This run uses the IHP SG13G2 PDK with a modified .lib file. The gates' delay, capacitance and power values were changed, so the results differ from those of the original IHP SG13G2. The other PDK files (.lef, .gds, wire RC) are unchanged.

$ cat src/rtl/mixer_pkg.sv
// Shared types and constants for the mixer control blocks.
// Holds the LO monitor state encoding and its default counter width.
// No logic; no latency or backpressure of its own.
package mixer_pkg;

    typedef enum logic [1:0] {
        IDLE    = 2'd0,
        ARMED   = 2'd1,
        MEASURE = 2'd2
    } lo_mon_state_t;

    localparam int LO_CNT_W = 8;

endpackage

$ cat src/rtl/sync_2ff.sv
// One-bit two-flop synchronizer for an asynchronous level input.
// Latency: 2 clk edges from capture to q.
// Backpressure: none; free-running sampler.
module sync_2ff (
    input  logic clk,
    input  logic n_rst,
    input  logic d,
    output logic q
);

    logic meta_q;
    logic meta_d;
    logic sync_q;
    logic sync_d;

    always_comb begin
        meta_d = d;
        sync_d = meta_q;
    end

    always_ff @(posedge clk or negedge n_rst) begin
        if (!n_rst) begin
            meta_q <= 1'b0;
            sync_q <= 1'b0;
        end else begin
            meta_q <= meta_d;
            sync_q <= sync_d;
        end
    end

    assign q = sync_q;

endmodule

$ cat src/rtl/lo_monitor.sv
// LO pair observer: measures lo_p period/high time, tracks lock, flags overlap and stall.
// Latency: a lo_p rise captured at edge k updates period/valid at edge k+2.
// Backpressure: none; valid is a one-cycle report pulse with no ready.
module lo_monitor
    import mixer_pkg::*;
#(
    parameter int CNT_W   = LO_CNT_W,
    parameter int OVL_MIN = 2
) (
    input  logic             clk,
    input  logic             n_rst,
    input  logic             lo_p,
    input  logic             lo_n,
    input  logic             clear,
    output logic [CNT_W-1:0] period,
    output logic [CNT_W-1:0] high_time,
    output logic             valid,
    output logic             locked,
    output logic             fault_overlap,
    output logic             fault_stuck
);

    localparam logic [CNT_W-1:0] CNT_MAX = '1;
    localparam logic [CNT_W-1:0] CNT_ONE = CNT_W'(1);
    localparam int               OVL_W   = $clog2(OVL_MIN + 1);
    localparam logic [OVL_W-1:0] OVL_SAT = OVL_W'(OVL_MIN);

    logic sp;
    logic sn;

    sync_2ff u_sync_p (
        .clk   (clk),
        .n_rst (n_rst),
        .d     (lo_p),
        .q     (sp)
    );

    sync_2ff u_sync_n (
        .clk   (clk),
        .n_rst (n_rst),
        .d     (lo_n),
        .q     (sn)
    );

    lo_mon_state_t    state_q, state_d;
    logic             sp_d_q, sp_d_d;
    logic [CNT_W-1:0] cnt_q, cnt_d;
    logic [CNT_W-1:0] period_q, period_d;
    logic [CNT_W-1:0] high_time_q, high_time_d;
    logic             valid_q, valid_d;
    logic             locked_q, locked_d;
    logic [OVL_W-1:0] ovl_cnt_q, ovl_cnt_d;
    logic             fault_overlap_q, fault_overlap_d;
    logic             fault_stuck_q, fault_stuck_d;

    logic             rise;
    logic             fall;
    logic             both_hi;
    logic             ovl_set;
    logic             stuck_set;
    logic [CNT_W-1:0] cnt_inc;
    logic [CNT_W-1:0] diff;

    assign rise    = sp & ~sp_d_q;
    assign fall    = ~sp & sp_d_q;
    assign both_hi = sp & sn;
    assign cnt_inc = (cnt_q == CNT_MAX) ? cnt_q : cnt_q + CNT_ONE;
    // max - min keeps the difference unsigned without wrap
    assign diff    = (cnt_q >= period_q) ? (cnt_q - period_q) : (period_q - cnt_q);

    always_comb begin
        state_d     = state_q;
        sp_d_d      = sp;
        cnt_d       = cnt_q;
        period_d    = period_q;
        high_time_d = high_time_q;
        valid_d     = 1'b0;
        locked_d    = locked_q;
        stuck_set   = 1'b0;

        case (state_q)
            IDLE: begin
                cnt_d = '0;
                if (rise) begin
                    cnt_d   = CNT_ONE;
                    state_d = ARMED;
                end
            end
            ARMED, MEASURE: begin
                // a rise coinciding with saturation wins over the stall
                if (rise) begin
                    period_d = cnt_q;
                    valid_d  = 1'b1;
                    cnt_d    = CNT_ONE;
                    state_d  = MEASURE;
                    locked_d = (state_q == MEASURE) && (diff <= CNT_ONE);
                end else if (cnt_q == CNT_MAX) begin
                    stuck_set = 1'b1;
                    locked_d  = 1'b0;
                    cnt_d     = '0;
                    state_d   = IDLE;
                end else begin
                    cnt_d = cnt_inc;
                end
            end
            default: begin
                cnt_d    = '0;
                locked_d = 1'b0;
                state_d  = IDLE;
            end
        endcase

        if ((state_q != IDLE) && fall) begin
            high_time_d = cnt_q;
        end
    end

    always_comb begin
        ovl_cnt_d = '0;
        if (both_hi) begin
            ovl_cnt_d = (ovl_cnt_q == OVL_SAT) ? ovl_cnt_q : ovl_cnt_q + OVL_W'(1);
        end
        // fires on the cycle the run of overlap reaches OVL_MIN
        ovl_set         = both_hi && (ovl_cnt_q >= (OVL_SAT - OVL_W'(1)));
        fault_overlap_d = (fault_overlap_q & ~clear) | ovl_set;
        fault_stuck_d   = (fault_stuck_q & ~clear) | stuck_set;
    end

    always_ff @(posedge clk or negedge n_rst) begin
        if (!n_rst) begin
            state_q         <= IDLE;
            sp_d_q          <= 1'b0;
            cnt_q           <= '0;
            period_q        <= '0;
            high_time_q     <= '0;
            valid_q         <= 1'b0;
            locked_q        <= 1'b0;
            ovl_cnt_q       <= '0;
            fault_overlap_q <= 1'b0;
            fault_stuck_q   <= 1'b0;
        end else begin
            state_q         <= state_d;
            sp_d_q          <= sp_d_d;
            cnt_q           <= cnt_d;
            period_q        <= period_d;
            high_time_q     <= high_time_d;
            valid_q         <= valid_d;
            locked_q        <= locked_d;
            ovl_cnt_q       <= ovl_cnt_d;
            fault_overlap_q <= fault_overlap_d;
            fault_stuck_q   <= fault_stuck_d;
        end
    end

    assign period        = period_q;
    assign high_time     = high_time_q;
    assign valid         = valid_q;
    assign locked        = locked_q;
    assign fault_overlap = fault_overlap_q;
    assign fault_stuck   = fault_stuck_q;

endmodule
$ cat config.mk
export PLATFORM = ihp-sg13g2
export DESIGN_NAME = lo_monitor
export DESIGN_NICKNAME = d
export VERILOG_FILES = /design/src/rtl/mixer_pkg.sv /design/src/rtl/sync_2ff.sv /design/src/rtl/lo_monitor.sv
export SDC_FILE = /design/constraint.sdc
export NUM_CORES = 1
export LEC_CHECK = 0
export BUFFER_PORTS_ARGS = -buffer_cell sg13g2_buf_2
export CORE_MARGIN = 20
export CORE_UTILIZATION = 53
export DETAILED_ROUTE_END_ITERATION = 16
export GPL_ROUTABILITY_DRIVEN = 0
export GPL_TIMING_DRIVEN = 0
export LIB_FILES = /design/modified/sg13g2_stdcell_typ_1p20V_25C.lib
export PLACE_DENSITY = 0.82
export SLEW_MARGIN = 20
export SYNTH_ARGS = -nofsm -noshare
export SYNTH_HDL_FRONTEND = slang
export SYNTH_SLANG_ARGS = --single-unit
$ cat constraint.sdc
create_clock -name clk -period 1.1 [get_ports clk]
set_input_delay 0 -clock clk [delete_from_list [all_inputs] [get_ports clk]]
set_output_delay 0 -clock clk [all_outputs]
set_load 0.1 [all_outputs]
$ cat ihp-sg13g2_excerpts/config.mk
# Some lines of ihp-sg13g2/config.mk
# The design's config.mk overrides what is set with ?=.
export DONT_USE_CELLS += \
sg13g2_lgcp_1 \
sg13g2_sighold \
sg13g2_slgcp_1 \
sg13g2_dfrbp_2
export CORE_MARGIN ?= 17.5
export PLACE_DENSITY ?= 0.65
export MIN_ROUTING_LAYER    ?= Metal2
export MAX_ROUTING_LAYER    ?= Metal5
$ cat ihp-sg13g2_excerpts/tech.lef
# Some lines of ihp-sg13g2/lef/sg13g2_tech.lef
LAYER Metal1
  TYPE ROUTING ;
  DIRECTION HORIZONTAL ;
  PITCH 0.42 ;
  WIDTH 0.16 ;
END Metal1
LAYER Metal2
  TYPE ROUTING ;
  DIRECTION VERTICAL ;
  PITCH 0.48 ;
  WIDTH 0.20 ;
END Metal2
LAYER Metal3
  TYPE ROUTING ;
  DIRECTION HORIZONTAL ;
  PITCH 0.42 ;
  WIDTH 0.20 ;
END Metal3
LAYER Metal4
  TYPE ROUTING ;
  DIRECTION VERTICAL ;
  PITCH 0.48 ;
  WIDTH 0.20 ;
END Metal4
LAYER Metal5
  TYPE ROUTING ;
  DIRECTION HORIZONTAL ;
  PITCH 0.42 ;
  WIDTH 0.20 ;
END Metal5
# Some lines of ihp-sg13g2/lef/sg13g2_stdcell.lef
SITE CoreSite
  CLASS CORE ;
  SIZE 0.48 BY 3.78 ;
END CoreSite
$ cat ihp-sg13g2_excerpts/setRC.tcl
# Some lines of ihp-sg13g2/setRC.tcl
# Resistance in kohm and capacitance in pF, per um of wire. Final timing uses extracted values instead.
set_layer_rc -layer Metal2 -resistance 2.53519E-03 -capacitance 1.69121E-04
set_layer_rc -layer Metal3 -resistance 1.54329E-03 -capacitance 1.82832E-04
set_layer_rc -layer Metal4 -resistance 6.31424E-04 -capacitance 1.66454E-04
set_layer_rc -layer Metal5 -resistance 6.84051E-04 -capacitance 8.57431E-05
set_wire_rc -signal -resistance 2.07259E-03 -capacitance 1.73072E-04
set_wire_rc -clock -resistance 2.48603E-03 -capacitance 1.44812E-04
$ cat ihp-sg13g2_excerpts/modified/cells.lib
/* Modified .lib (not the original IHP SG13G2 values) */
/* An excerpt, not the whole library; the values are the modified ones that the flow read. It holds,
   for a selection of cell families, the type with the most instances after synthesis. Some cells of
   the worst setup path after synthesis are included. Delay tables are given for some arcs of that
   path, cut to the rows and columns near its slews and loads. Where several tables fit an arc's
   edges, the slowest sets its delay; tables that set no delay on this path are left out. The other
   tables are samples, cut to their first index points. Everything else is left out. */
/* /design/modified/sg13g2_stdcell_typ_1p20V_25C.lib (modified) */
library (sg13g2_stdcell_typ_1p20V_25C) {
  delay_model : table_lookup;
  capacitive_load_unit (1,pf);
  leakage_power_unit : "1pW";
  time_unit : "1ns";
  voltage_unit : "1V";
  nom_voltage : 1.2;
  power_lut_template (POWER_7x7ds1) {
    variable_1 : input_transition_time;
    variable_2 : total_output_net_capacitance;
  }
  lu_table_template (TIMING_DELAY_7x7ds1) {
    variable_1 : input_net_transition;
    variable_2 : total_output_net_capacitance;
  }
  power_lut_template (passive_POWER_7x1ds1) {
    variable_1 : input_transition_time;
  }
  cell (sg13g2_a21oi_1) {
    area : 9.072;
    cell_leakage_power : 127.069;
    pin (Y) {
      direction : "output";
      function : "!((A1*A2)+B1)";
      max_capacitance : 0.3;
    }
    pin (A1) {
      direction : "input";
      capacitance : 0.00322489;
    }
    pin (A2) {
      direction : "input";
      capacitance : 0.00326295;
    }
    pin (B1) {
      direction : "input";
      capacitance : 0.00307977;
    }
  }
  cell (sg13g2_a21oi_2) {
    area : 14.5152;
    pin (Y) {
      direction : "output";
      function : "!((A1*A2)+B1)";
      max_capacitance : 0.6;
      timing () {
        related_pin : "A2";
        timing_sense : negative_unate;
        timing_type : combinational;
        cell_fall (TIMING_DELAY_7x7ds1) {
          index_1 ("0.0966, 0.174");
          index_2 ("0.001, 0.0468");
          values ( \
            "0.0494644, 0.126225", \
            "0.0623784, 0.149458" \
          );
        }
      }
    }
    pin (A1) {
      direction : "input";
      capacitance : 0.00621995;
    }
    pin (A2) {
      direction : "input";
      capacitance : 0.0065059;
    }
    pin (B1) {
      direction : "input";
      capacitance : 0.00603492;
    }
  }
  cell (sg13g2_and2_1) {
    area : 9.072;
    cell_leakage_power : 210.543;
    pin (X) {
      direction : "output";
      function : "(A*B)";
      max_capacitance : 0.3;
    }
    pin (A) {
      direction : "input";
      capacitance : 0.00261884;
    }
    pin (B) {
      direction : "input";
      capacitance : 0.0026122;
    }
  }
  cell (sg13g2_and4_1) {
    area : 14.5152;
    pin (X) {
      direction : "output";
      function : "(A*B*C*D)";
      max_capacitance : 0.3;
      timing () {
        related_pin : "A";
        timing_sense : positive_unate;
        timing_type : combinational;
        cell_rise (TIMING_DELAY_7x7ds1) {
          index_1 ("0.0186, 0.0966");
          index_2 ("0.001, 0.0234, 0.039");
          values ( \
            "0.0978534, 0.169119, 0.208307", \
            "0.12372, 0.195575, 0.234694" \
          );
        }
      }
    }
    pin (A) {
      direction : "input";
      capacitance : 0.00244086;
    }
    pin (B) {
      direction : "input";
      capacitance : 0.00257066;
    }
    pin (C) {
      direction : "input";
      capacitance : 0.00256593;
    }
    pin (D) {
      direction : "input";
      capacitance : 0.00257412;
    }
  }
  cell (sg13g2_buf_1) {
    area : 7.2576;
    cell_leakage_power : 95.9758;
    pin (X) {
      direction : "output";
      function : "A";
      max_capacitance : 0.3;
      timing () {
        related_pin : "A";
        timing_sense : positive_unate;
        timing_type : combinational;
        cell_rise (TIMING_DELAY_7x7ds1) {
          index_1 ("0.0186, 0.0966");
          index_2 ("0.001, 0.0234, 0.039");
          values ( \
            "0.0447308, 0.103784, 0.143002", \
            "0.0746769, 0.134305, 0.173588" \
          );
        }
      }
    }
    pin (A) {
      direction : "input";
      capacitance : 0.00196915;
    }
  }
  cell (sg13g2_dfrbpq_1) {
    area : 48.9888;
    cell_leakage_power : 423.728;
    pin (Q) {
      direction : "output";
      function : "IQ";
      max_capacitance : 0.3;
      timing () {
        related_pin : "CLK";
        timing_sense : non_unate;
        timing_type : rising_edge;
        cell_rise (TIMING_DELAY_7x7ds1) {
          index_1 ("0.0186, 0.0966");
          index_2 ("0.039, 0.0648, 0.108");
          values ( \
            "0.230439, 0.292966, 0.396967", \
            "0.263727, 0.325942, 0.430012" \
          );
        }
      }
    }
    pin (CLK) {
      direction : "input";
      capacitance : 0.00229883;
      internal_power () {
        rise_power (passive_POWER_7x1ds1) {
          index_1 ("0.0186, 0.0966");
          values ( \
            "0.0110468, 0.0106605" \
          );
        }
      }
    }
    pin (D) {
      direction : "input";
      capacitance : 0.00117828;
    }
    pin (RESET_B) {
      direction : "input";
      capacitance : 0.00422193;
    }
    ff (IQ,IQN) {
      clear : "RESET_B'";
      clocked_on : "CLK";
      next_state : "D";
    }
  }
  cell (sg13g2_inv_1) {
    area : 5.4432;
    cell_leakage_power : 77.4939;
    pin (Y) {
      direction : "output";
      function : "!(A)";
      max_capacitance : 0.3;
      timing () {
        related_pin : "A";
        timing_sense : negative_unate;
        timing_type : combinational;
        cell_rise (TIMING_DELAY_7x7ds1) {
          index_1 ("0.0186, 0.0966, 0.174");
          index_2 ("0.001, 0.0234");
          values ( \
            "0.0191252, 0.0789541", \
            "0.0370451, 0.118462", \
            "0.0459971, 0.149758" \
          );
        }
      }
    }
    pin (A) {
      direction : "input";
      capacitance : 0.0028101;
    }
  }
  cell (sg13g2_mux2_1) {
    area : 18.144;
    cell_leakage_power : 320.241;
    pin (X) {
      direction : "output";
      function : "(!S*A0)+(S*A1)";
      max_capacitance : 0.3;
      timing () {
        related_pin : "S";
        timing_sense : negative_unate;
        timing_type : combinational;
        when : "(A0 * !A1)";
        cell_rise (TIMING_DELAY_7x7ds1) {
          index_1 ("0.0186, 0.0966");
          index_2 ("0.001, 0.0234");
          values ( \
            "0.0612479, 0.0979461", \
            "0.0788974, 0.115651" \
          );
        }
      }
      internal_power () {
        related_pin : "S";
        rise_power (POWER_7x7ds1) {
          index_1 ("0.0186, 0.0966");
          index_2 ("0.001, 0.0234");
          values ( \
            "0.00608144, 0.00633644", \
            "0.00602024, 0.00626231" \
          );
        }
      }
    }
    pin (A0) {
      direction : "input";
      capacitance : 0.00255811;
    }
    pin (A1) {
      direction : "input";
      capacitance : 0.00265384;
    }
    pin (S) {
      direction : "input";
      capacitance : 0.00464629;
    }
  }
  cell (sg13g2_nand2_1) {
    area : 7.2576;
    cell_leakage_power : 128.368;
    pin (Y) {
      direction : "output";
      function : "!(A*B)";
      max_capacitance : 0.3;
    }
    pin (A) {
      direction : "input";
      capacitance : 0.00279935;
    }
    pin (B) {
      direction : "input";
      capacitance : 0.00288878;
    }
  }
  cell (sg13g2_nand4_1) {
    area : 10.8864;
    pin (Y) {
      direction : "output";
      function : "!(A*B*C*D)";
      max_capacitance : 0.3;
      timing () {
        related_pin : "A";
        timing_sense : negative_unate;
        timing_type : combinational;
        cell_fall (TIMING_DELAY_7x7ds1) {
          index_1 ("0.0186, 0.0966, 0.174");
          index_2 ("0.001, 0.0234, 0.039");
          values ( \
            "0.0577136, 0.238572, 0.362302", \
            "0.0841166, 0.272196, 0.39639", \
            "0.10272, 0.305772, 0.430748" \
          );
        }
      }
    }
    pin (A) {
      direction : "input";
      capacitance : 0.0027849;
    }
    pin (B) {
      direction : "input";
      capacitance : 0.00292003;
    }
    pin (C) {
      direction : "input";
      capacitance : 0.0029382;
    }
    pin (D) {
      direction : "input";
      capacitance : 0.00290936;
    }
  }
  cell (sg13g2_nor2_1) {
    area : 7.2576;
    cell_leakage_power : 63.8511;
    pin (Y) {
      direction : "output";
      function : "!(A+B)";
      max_capacitance : 0.3;
      timing () {
        related_pin : "A";
        timing_sense : negative_unate;
        timing_type : combinational;
        cell_rise (TIMING_DELAY_7x7ds1) {
          index_1 ("0.0966, 0.174, 0.3294");
          index_2 ("0.001, 0.0234");
          values ( \
            "0.0413347, 0.128545", \
            "0.0494348, 0.145653", \
            "0.059349, 0.175747" \
          );
        }
      }
    }
    pin (A) {
      direction : "input";
      capacitance : 0.00328393;
    }
    pin (B) {
      direction : "input";
      capacitance : 0.00315258;
    }
  }
  cell (sg13g2_o21ai_1) {
    area : 9.072;
    cell_leakage_power : 135.505;
    pin (Y) {
      direction : "output";
      function : "!((A1+A2)*B1)";
      max_capacitance : 0.3;
      timing () {
        related_pin : "A2";
        timing_sense : negative_unate;
        timing_type : combinational;
        cell_rise (TIMING_DELAY_7x7ds1) {
          index_1 ("0.0186, 0.0966");
          index_2 ("0.001, 0.0234");
          values ( \
            "0.0473719, 0.175255", \
            "0.0711969, 0.204114" \
          );
        }
      }
      internal_power () {
        related_pin : "B1";
        rise_power (POWER_7x7ds1) {
          index_1 ("0.0186, 0.0966, 0.174");
          index_2 ("0.001, 0.0234, 0.039");
          values ( \
            "0.00110473, 0.00143974, 0.00143476", \
            "0.00100468, 0.00128577, 0.00131119", \
            "0.00110141, 0.00119141, 0.00128036" \
          );
        }
      }
    }
    pin (A1) {
      direction : "input";
      capacitance : 0.00340527;
    }
    pin (A2) {
      direction : "input";
      capacitance : 0.00337401;
    }
    pin (B1) {
      direction : "input";
      capacitance : 0.00324173;
    }
  }
  cell (sg13g2_or2_1) {
    area : 9.072;
    cell_leakage_power : 186.13;
    pin (X) {
      direction : "output";
      function : "(A+B)";
      max_capacitance : 0.3;
      timing () {
        related_pin : "A";
        timing_sense : positive_unate;
        timing_type : combinational;
        cell_rise (TIMING_DELAY_7x7ds1) {
          index_1 ("0.0186, 0.0966, 0.174");
          index_2 ("0.001, 0.0234, 0.039");
          values ( \
            "0.0467844, 0.101543, 0.137592", \
            "0.0776302, 0.132823, 0.168917", \
            "0.0975225, 0.153437, 0.189496" \
          );
        }
      }
    }
    pin (A) {
      direction : "input";
      capacitance : 0.00214781;
    }
    pin (B) {
      direction : "input";
      capacitance : 0.00199849;
    }
  }
  cell (sg13g2_xnor2_1) {
    area : 14.5152;
    cell_leakage_power : 192.819;
    pin (Y) {
      direction : "output";
      function : "!(A^B)";
      max_capacitance : 0.3;
      timing () {
        related_pin : "B";
        timing_sense : non_unate;
        timing_type : combinational;
        cell_rise (TIMING_DELAY_7x7ds1) {
          index_1 ("0.174, 0.3294, 0.6408");
          index_2 ("0.001, 0.0234, 0.039");
          values ( \
            "0.0838684, 0.225447, 0.307601", \
            "0.105487, 0.279448, 0.369185", \
            "0.13485, 0.36222, 0.471873" \
          );
        }
      }
    }
    pin (A) {
      direction : "input";
      capacitance : 0.00489096;
    }
    pin (B) {
      direction : "input";
      capacitance : 0.00442683;
    }
  }
}
The following results are with the modified .lib, not the original.
== Word level (Yosys, flattened, before mapping) ==
Cells that the tools add are included.

* Bits in registers: 37
* Output and inout bits: 20
* Word-level logic and storage cells: 67

* Reductions and logical operators: 9
* Mux-type cells: 19
* Equal/unequal tests: 7
* Bitwise operators: 11
* Order comparisons: 3
* Add/sub/neg operators: 4

{| class="wikitable"
|+ Operators with widths
! cell !! number
|-
| 8-bit 2-to-1 mux || 3
|-
| 8-bit one-hot mux with 2 select lines || 1
|-
| 8-bit subtractor || 2
|-
| 2-bit 2-to-1 mux || 5
|-
| 8-bit by 1-bit adder with 8-bit output (second input constant) || 1
|-
| 8-bit == test (second input constant) || 1
|-
| 8-bit >= comparator || 1
|-
| 8-bit by 1-bit <= comparator with 1-bit output (second input constant) || 1
|-
| 1-bit 2-to-1 mux || 8
|-
| 2-bit AND reduction || 3
|-
| 1-bit AND || 5
|-
| 2-bit == test (second input constant) || 2
|-
| 2-bit != test (second input constant) || 2
|-
| 1-bit NOT || 4
|-
| 2-bit one-hot mux with 2 select lines || 1
|-
| 1-bit logical AND || 3
|-
| 3-bit != test (second input constant) || 1
|-
| 2-bit by 1-bit adder with 2-bit output (second input constant) || 1
|-
| 2-bit by 1-bit == test with 1-bit output (second input constant) || 1
|-
| 2-bit by 1-bit >= comparator with 1-bit output (second input constant) || 1
|-
| 2-bit zero test || 1
|-
| 1-bit bitwise OR || 2
|-
| 1-bit one-hot mux with 2 select lines || 1
|-
| 2-bit nonzero test || 1
|-
| 2-bit OR reduction || 1
|}

== Depth between registers and ports, before layout ==
* Depth after elaboration: 6
* Depth in mapped cells: 10
* Mapped depth without buffers: 9

== By module ==
Synthesis repeated with hierarchy kept, for this count alone.

* Cells, all modules: 256
* Area total of the unflattened synthesis: 4125.8 µm²

{| class="wikitable"
|+ Modules (own cells, without submodules)
! module !! instances !! area each (µm²) !! cells an instance !! sequential area each (µm²)
|-
| lo_monitor || 1 || 3929.8 || 252 || 1616.6
|-
| sync_2ff || 2 || 98.0 || 2 || 98.0
|}

== Least setup slack after synthesis ==
OpenSTA, ideal clock, no wires.

* Kind: register -> register
* Start: register period_q[7] (netlist: period[7])
* End: register locked_q (netlist: locked)
* Data arrival time: 1361 ps
* Cell stages (with the launch flop): 10
* Slack: -369 ps
* Cell sequence: dfrbpq_1 -> xnor2_1 -> nand4_1 -> nor2_1 -> a21oi_2 -> mux2_1 -> xor2_1 -> and4_1 -> nand4_1 -> o21ai_1

* Longest elaborated chain between the ends: 6
* Elaborated cells on any way between the ends: 8
* Those cells by class: 2 x add/sub; 2 x order compare; 3 x mux; 1 x reduce/logical

{| class="wikitable"
|+ RTL lines
! element !! line !! text
|-
| start, declared || lo_monitor.sv:48 || <nowiki>logic [CNT_W-1:0] period_q, period_d;</nowiki>
|-
| start signal, assigned || lo_monitor.sv:145 || <nowiki>period_q <= period_d;</nowiki>
|-
| 8-bit subtractor / 8-bit >= comparator (equally long branches) || lo_monitor.sv:69 || <nowiki>assign diff = (cnt_q >= period_q) ? (cnt_q - period_q) : (period_q - cnt_q);</nowiki>
|-
| 8-bit 2-to-1 mux (*) || lo_monitor.sv:69 ||
|-
| 8-bit by 1-bit <= comparator with 1-bit output (*) || lo_monitor.sv:96 || <nowiki>locked_d = (state_q == MEASURE) && (diff <= CNT_ONE);</nowiki>
|-
| 1-bit logical AND (*) || lo_monitor.sv:96 ||
|-
| 1-bit 2-to-1 mux (*) || lo_monitor.sv:91 || <nowiki>if (rise) begin</nowiki>
|-
| 1-bit one-hot mux with 2 select lines (*) || lo_monitor.sv:81 || <nowiki>case (state_q)</nowiki>
|-
| end signal, assigned || lo_monitor.sv:148 || <nowiki>locked_q <= locked_d;</nowiki>
|-
| end, declared || lo_monitor.sv:51 || <nowiki>logic locked_q, locked_d;</nowiki>
|}

Mark *: on every way between the ends. The rest lies on a longest branch, timed or not.
A chain may end at the register's enable or synchronous reset.

== Worst setup path after layout ==
* Start: register cnt_q[5]
* End: register locked_q (netlist: locked)

* Longest elaborated chain between the ends: 6
* Elaborated cells on any way between the ends: 11
* Those cells by class: 2 x add/sub; 2 x order compare; 2 x eq/ne; 3 x mux; 2 x reduce/logical

{| class="wikitable"
|+ RTL lines
! element !! line !! text
|-
| start, declared || lo_monitor.sv:47 || <nowiki>logic [CNT_W-1:0] cnt_q, cnt_d;</nowiki>
|-
| start signal, assigned || lo_monitor.sv:144 || <nowiki>cnt_q <= cnt_d;</nowiki>
|-
| 8-bit subtractor / 8-bit >= comparator (equally long branches) || lo_monitor.sv:69 ||
|-
| 8-bit 2-to-1 mux || lo_monitor.sv:69 ||
|-
| 8-bit by 1-bit <= comparator with 1-bit output || lo_monitor.sv:96 ||
|-
| 1-bit logical AND || lo_monitor.sv:96 ||
|-
| 1-bit 2-to-1 mux || lo_monitor.sv:91 ||
|-
| 1-bit one-hot mux with 2 select lines || lo_monitor.sv:81 ||
|}

Parallel ways exist; a longest one is shown, timed or not.

== Use of the excerpt's cells after synthesis ==
{| class="wikitable"
|+ Instances and area
! cell type !! number !! total area (µm²)
|-
| dfrbpq_1 || 37 || 1812.6
|-
| nand2_1 || 26 || 188.7
|-
| o21ai_1 || 23 || 208.7
|-
| nor2_1 || 21 || 152.4
|-
| mux2_1 || 12 || 217.7
|-
| a21oi_1 || 11 || 99.8
|-
| inv_1 || 11 || 59.9
|-
| xnor2_1 || 10 || 145.2
|-
| or2_1 || 5 || 45.4
|-
| nand4_1 || 4 || 43.5
|-
| and2_1 || 3 || 27.2
|-
| buf_1 || 3 || 21.8
|-
| a21oi_2 || 1 || 14.5
|-
| and4_1 || 1 || 14.5
|-
| other types (18) || 67 || 805.6
|-
| total || 235 || 3857.4
|}

== Slew, load and delay along the worst setup path after synthesis ==
OpenSTA, ideal clock, no wires.

* Kind: register -> register
* Launch clock arrival: 0.0000 ns

{| class="wikitable"
|+ Arcs
! cell type !! timing arc !! transitions !! slew at the input (ns) !! fanout !! load (pF) !! cell delay (ns) !! arrival at the output (ns)
|-
| dfrbpq_1 || CLK -> Q || rise -> rise || 0.0000 || 3 || 0.1073 || 0.3874 || 0.3874
|-
| xnor2_1 || B -> Y || rise -> rise || 0.3823 || 4 || 0.0124 || 0.2035 || 0.5909
|-
| nand4_1 || A -> Y || rise -> fall || 0.1685 || 2 || 0.0064 || 0.1500 || 0.7409
|-
| nor2_1 || A -> Y || fall -> rise || 0.1287 || 4 || 0.0162 || 0.1065 || 0.8474
|-
| a21oi_2 || A2 -> Y || rise -> fall || 0.0986 || 6 || 0.0196 || 0.0811 || 0.9285
|-
| mux2_1 || S -> X || fall -> rise || 0.0746 || 1 || 0.0045 || 0.0797 || 1.0082
|-
| xor2_1 || B -> X || rise -> rise || 0.0200 || 1 || 0.0024 || 0.0753 || 1.0834
|-
| and4_1 || A -> X || rise -> rise || 0.0523 || 1 || 0.0030 || 0.1155 || 1.1989
|-
| nand4_1 || B -> Y || rise -> fall || 0.0337 || 1 || 0.0032 || 0.0946 || 1.2936
|-
| o21ai_1 || A2 -> Y || fall -> rise || 0.0799 || 1 || 0.0012 || 0.0671 || 1.3606
|}

* Data arrival time: 1.3606 ns
* Required time: 0.9917 ns
* Slack: -0.3690 ns

The following results are with the modified .lib, not the original.
==> results.md <==
- The worst hold slack after final layout is 0.1729 ns.
- In this run the standard cell core region covers 6744 um^2.
- In the layout the commonest cells are buf_1 (49), buf_2 (36), dfrbpq_1 (27).
- Counting distinct cell types in the post-synthesis netlist gives 32.
- Setup slack on the critical path of the routed design comes to -0.2941 ns.
- Headroom to the max-slew limit came out at 0.8223.
- Of the cells placed in the final design, the portion with a size suffix greater than 1 is 0.2252.
- The final number of hold-violating endpoints is 0.
- Setup violations remaining at the end of the flow were counted as 1.
- The starting density of the core is 0.5720.
- For the final database, setup skew stands at 0.003957 ns.
- Derived from the worst setup path, the maximum achievable clock frequency is 0.7173 GHz.
- The via count of the first global-routing pass came to 1,938.
- Using the TritonRoute via totals, the vias-per-cell ratio works out to 6.390.
- The filler cell count in the final layout is 281.
- The initial DRC count is 103.
- The maximum fanout count along the critical path is 3.
- The horizontal extent of the die is approximately 130 um.
- The total number of nets in the final design is 334.
- TritonCTS built the clock tree.
- On the critical path, the stage with the largest delay is an instance of dfrbpq_2.
- In this run the remaining antenna-violating nets after routing total 0.
- The synthesized netlist occupies a cell area of a little under 4000 um^2.
- Summed over all layers, the routed wires come to 8181 um.
- For the finished layout, the period the worst path requires is 1.394 ns.
- Setup repair after global routing could not meet its margin everywhere.
- For this run the aggregate overflow at the end of global routing stands at 0.
- The buffer levels on the longest clock path is 2.
- The total negative slack for setup checks is -0.2941 ns.
- The number of iterations in the first detailed-routing pass is 4.
- Summing internal, switching and leakage power gives 4.642 mW.
- The number of max-cap violations is 0.
- The checks that failed: setup timing.
- The sort of element at the start of the critical path is a register.
- Synthesis produced a netlist with a net count of 240.
- The flow inserted 0 tap cells.
- After detailed routing, the number of remaining DRC violations is 0.
- During I/O placement, the number of pins put on the boundary was 25.
- The first global-routing pass estimated 12,420 um of wire.
- The CTS H-tree depth is 3.
- The run finished, with violations left.
- The buffer and inverter count on the worst path is 4.
- For this run, the number of Yosys warnings is 1.
- STA classifies the critical path endpoint as a register.
- The final count of pins violating max slew is 0.
- Counting the buffers created by CTS gives 9.
- Entering global routing, the biggest net connects 9 pins.
- At the worst endpoint, the arrival time is 1.48 ns.
- From bottom edge to top edge, the die measures roughly 130 um.
- The instance count of the mapped netlist is 235.
- The delay of the slowest cell on the worst path is 0.18 ns.
- The global router's overall resource usage is 0.07167.
- The count of input and output buffers is 24.
- The cell row count is 21.
- In this run the clock root is driven by a buf_4.
- The worst hold path startpoint is u_sync_n.meta_q$_DFF_PN0_.
- The category of the most critical setup path is register to register.
- Dividing the detail-routed wire length by the instance count gives 24.57 um.
- The number of antenna repair diodes is 0.
- Of the available clock period, the critical path in the final layout requires 1.267.
- The total power per unit cell area is 949.3 nW/um^2.
- The timing startpoint of the critical path is cnt_q[5]$_DFF_PN0_.
- The data required time of the critical path is 1.19 ns.
- Detailed routing inserted a total of 2,128 vias.
- The area enclosed by the die boundary is 15,700 um^2.
- For the pin with the worst max-slew slack, the measured transition is between 0.4 and 0.5 ns.
- The number of synthesized register bits is 37.
- The startpoint identified for the worst register-to-register timing path is cnt_q[5]$_DFF_PN0_.
- The number of antenna violations at the first check in global routing is 0.
- The post-synthesis to final-layout area growth is 26.76%.
- The kind of path behind the tightest hold check is register to register.
- The mean instance size in the synthesized netlist is 16.41 um^2.
- The utilization after layout is 0.7250.
- On the critical path the largest part of the delay comes from simple AND/OR/NAND/NOR gates.
- Of the synthesized area, sequential elements account for 0.4699.
- The clock input transition at the sequential cells of the worst setup and hold paths is 0.04 ns.
- The clock latency reported for the late side of the worst-skew pair is between 0.15 and 0.2 ns.
- The number of max-fanout violations in the final report is 0.
- The static leakage is 190.4 nW.
- Clock tree synthesis found a total of 37 sinks.
- The critical path goes through buf_16 -> buf_1 -> nand2b_1 -> nand4_1 -> buf_1 -> nor2_2 -> buf_2 -> nand2_1 -> o21ai_1 -> nor4_2 -> xnor2_1 -> nand4_1 -> o21ai_1.
- The library cell used most frequently in the layout, excluding fill and tap cells, is buf_1.
- The worst-case vdd ir drop is 12.87 mV.
- The HPWL after detailed placement is 5146 um.
==> synthesized netlist by cell type <==
cell	count	share of area
and4_1	1	0.0038
buf_1	3	0.0056
or2_1	5	0.012
nand3b_1	4	0.013
buf_2	2	0.0047
buf_4	1	0.0038
buf_16	1	0.012
inv_1	11	0.016
xor2_1	6	0.023
nand2_1	26	0.049
mux2_2	1	0.0052
a21oi_1	11	0.026
nand3_1	3	0.0071
nand2b_1	11	0.026
a221oi_1	7	0.026
o21ai_1	23	0.054
a21oi_2	1	0.0038
buf_8	1	0.0061
and2_1	3	0.0071
nor3_1	5	0.012
nand2b_2	1	0.0038
mux2_1	12	0.056
nor2b_1	12	0.028
nand4_1	4	0.011
a21o_1	6	0.020
nor4_1	3	0.0085
a22oi_1	1	0.0028
dfrbpq_1	37	0.47
xnor2_1	10	0.038
nor2_1	21	0.040
or4_1	1	0.0038
or3_2	1	0.0038
==> flip-flops by register name, summed over array words and instances, names as in the netlist <==
| name | cells |
|---|---|
| cnt_q | 8 |
| fault_overlap | 1 |
| fault_stuck | 1 |
| high_time | 8 |
| locked | 1 |
| ovl_cnt_q | 2 |
| period | 8 |
| sp_d_q | 1 |
| state_q | 2 |
| u_sync_n.meta_q | 1 |
| u_sync_n.q | 1 |
| u_sync_p.meta_q | 1 |
| u_sync_p.q | 1 |
| valid | 1 |
==> cells by family after synthesis <==
family | share of synthesized area
AO/OA/AOI/OAI | 0.1326
multiplexers | 0.06162
flip-flops | 0.4699
AND/OR/NAND/NOR | 0.2281
buffers and inverters | 0.04751
XOR/XNOR | 0.06021
==> final cells by class <==
cell class	count	area (um^2)	share of cell area
Timing Repair Buffer	84	814.7	0.1666
Sequential cell	37	1831	0.3744
Multi-Input combinational cell	179	1896	0.3878
Clock buffer	15	179.6	0.03673
Buffer	7	107.1	0.02189
Inverter	11	61.69	0.01262
==> per-layer routing <==
layer   vias to the layer above  share of wire  global-route usage  wire length, um
Metal3                      109           0.43              0.1051             3499
Metal4                        0          0.058           0.0006001              476
Metal2                      991           0.51              0.1923             4205
Metal1                     1028              -                   -                -
Metal5                        -              0                   0                0
==> stage by stage <==
stage          cells  instance area [um^2]  setup slack [ns]
2_1_floorplan    235                  3890           -0.1961
3_3_place_gp     259                  4108           -0.3223
3_5_place_dp     271                  4195           -0.5101
4_1_cts          331                  4795           -0.2445
5_1_grt          333                  4890           -0.3693
6_report         333                  4890           -0.2941
==> path summary, 6_finish.rpt <==
check,slack [ns],end,cells past startpoint
worst max-delay path,-0.29,locked$_DFFE_PN0P_,13
worst min-delay path,0.17,u_sync_n.q$_DFF_PN0_,0
worst max register to register,-0.29,locked$_DFFE_PN0P_,13
worst min register to register,0.17,u_sync_n.q$_DFF_PN0_,0
max in group asynchronous,0.35,high_time[0]$_DFFE_PN0P_,4
min in group asynchronous,0.29,state_q[1]$_DFFE_PN0P_,2
==> report_power, final <==
part           internal [mW]  switching (mW)
Clock                  0.351           0.293
Sequential              2.06          0.0927
Combinational          0.727            1.11
==> repair_timing <==
item,4_1_cts,5_1_grt
pin swaps,10,10
resized for setup,15,13
setup buffers,43,9
endpoints found under the hold margin,5,0
setup endpoints to repair,8,9
hold buffers,4,0
No activity file was read; power rests on OpenSTA's default activity.
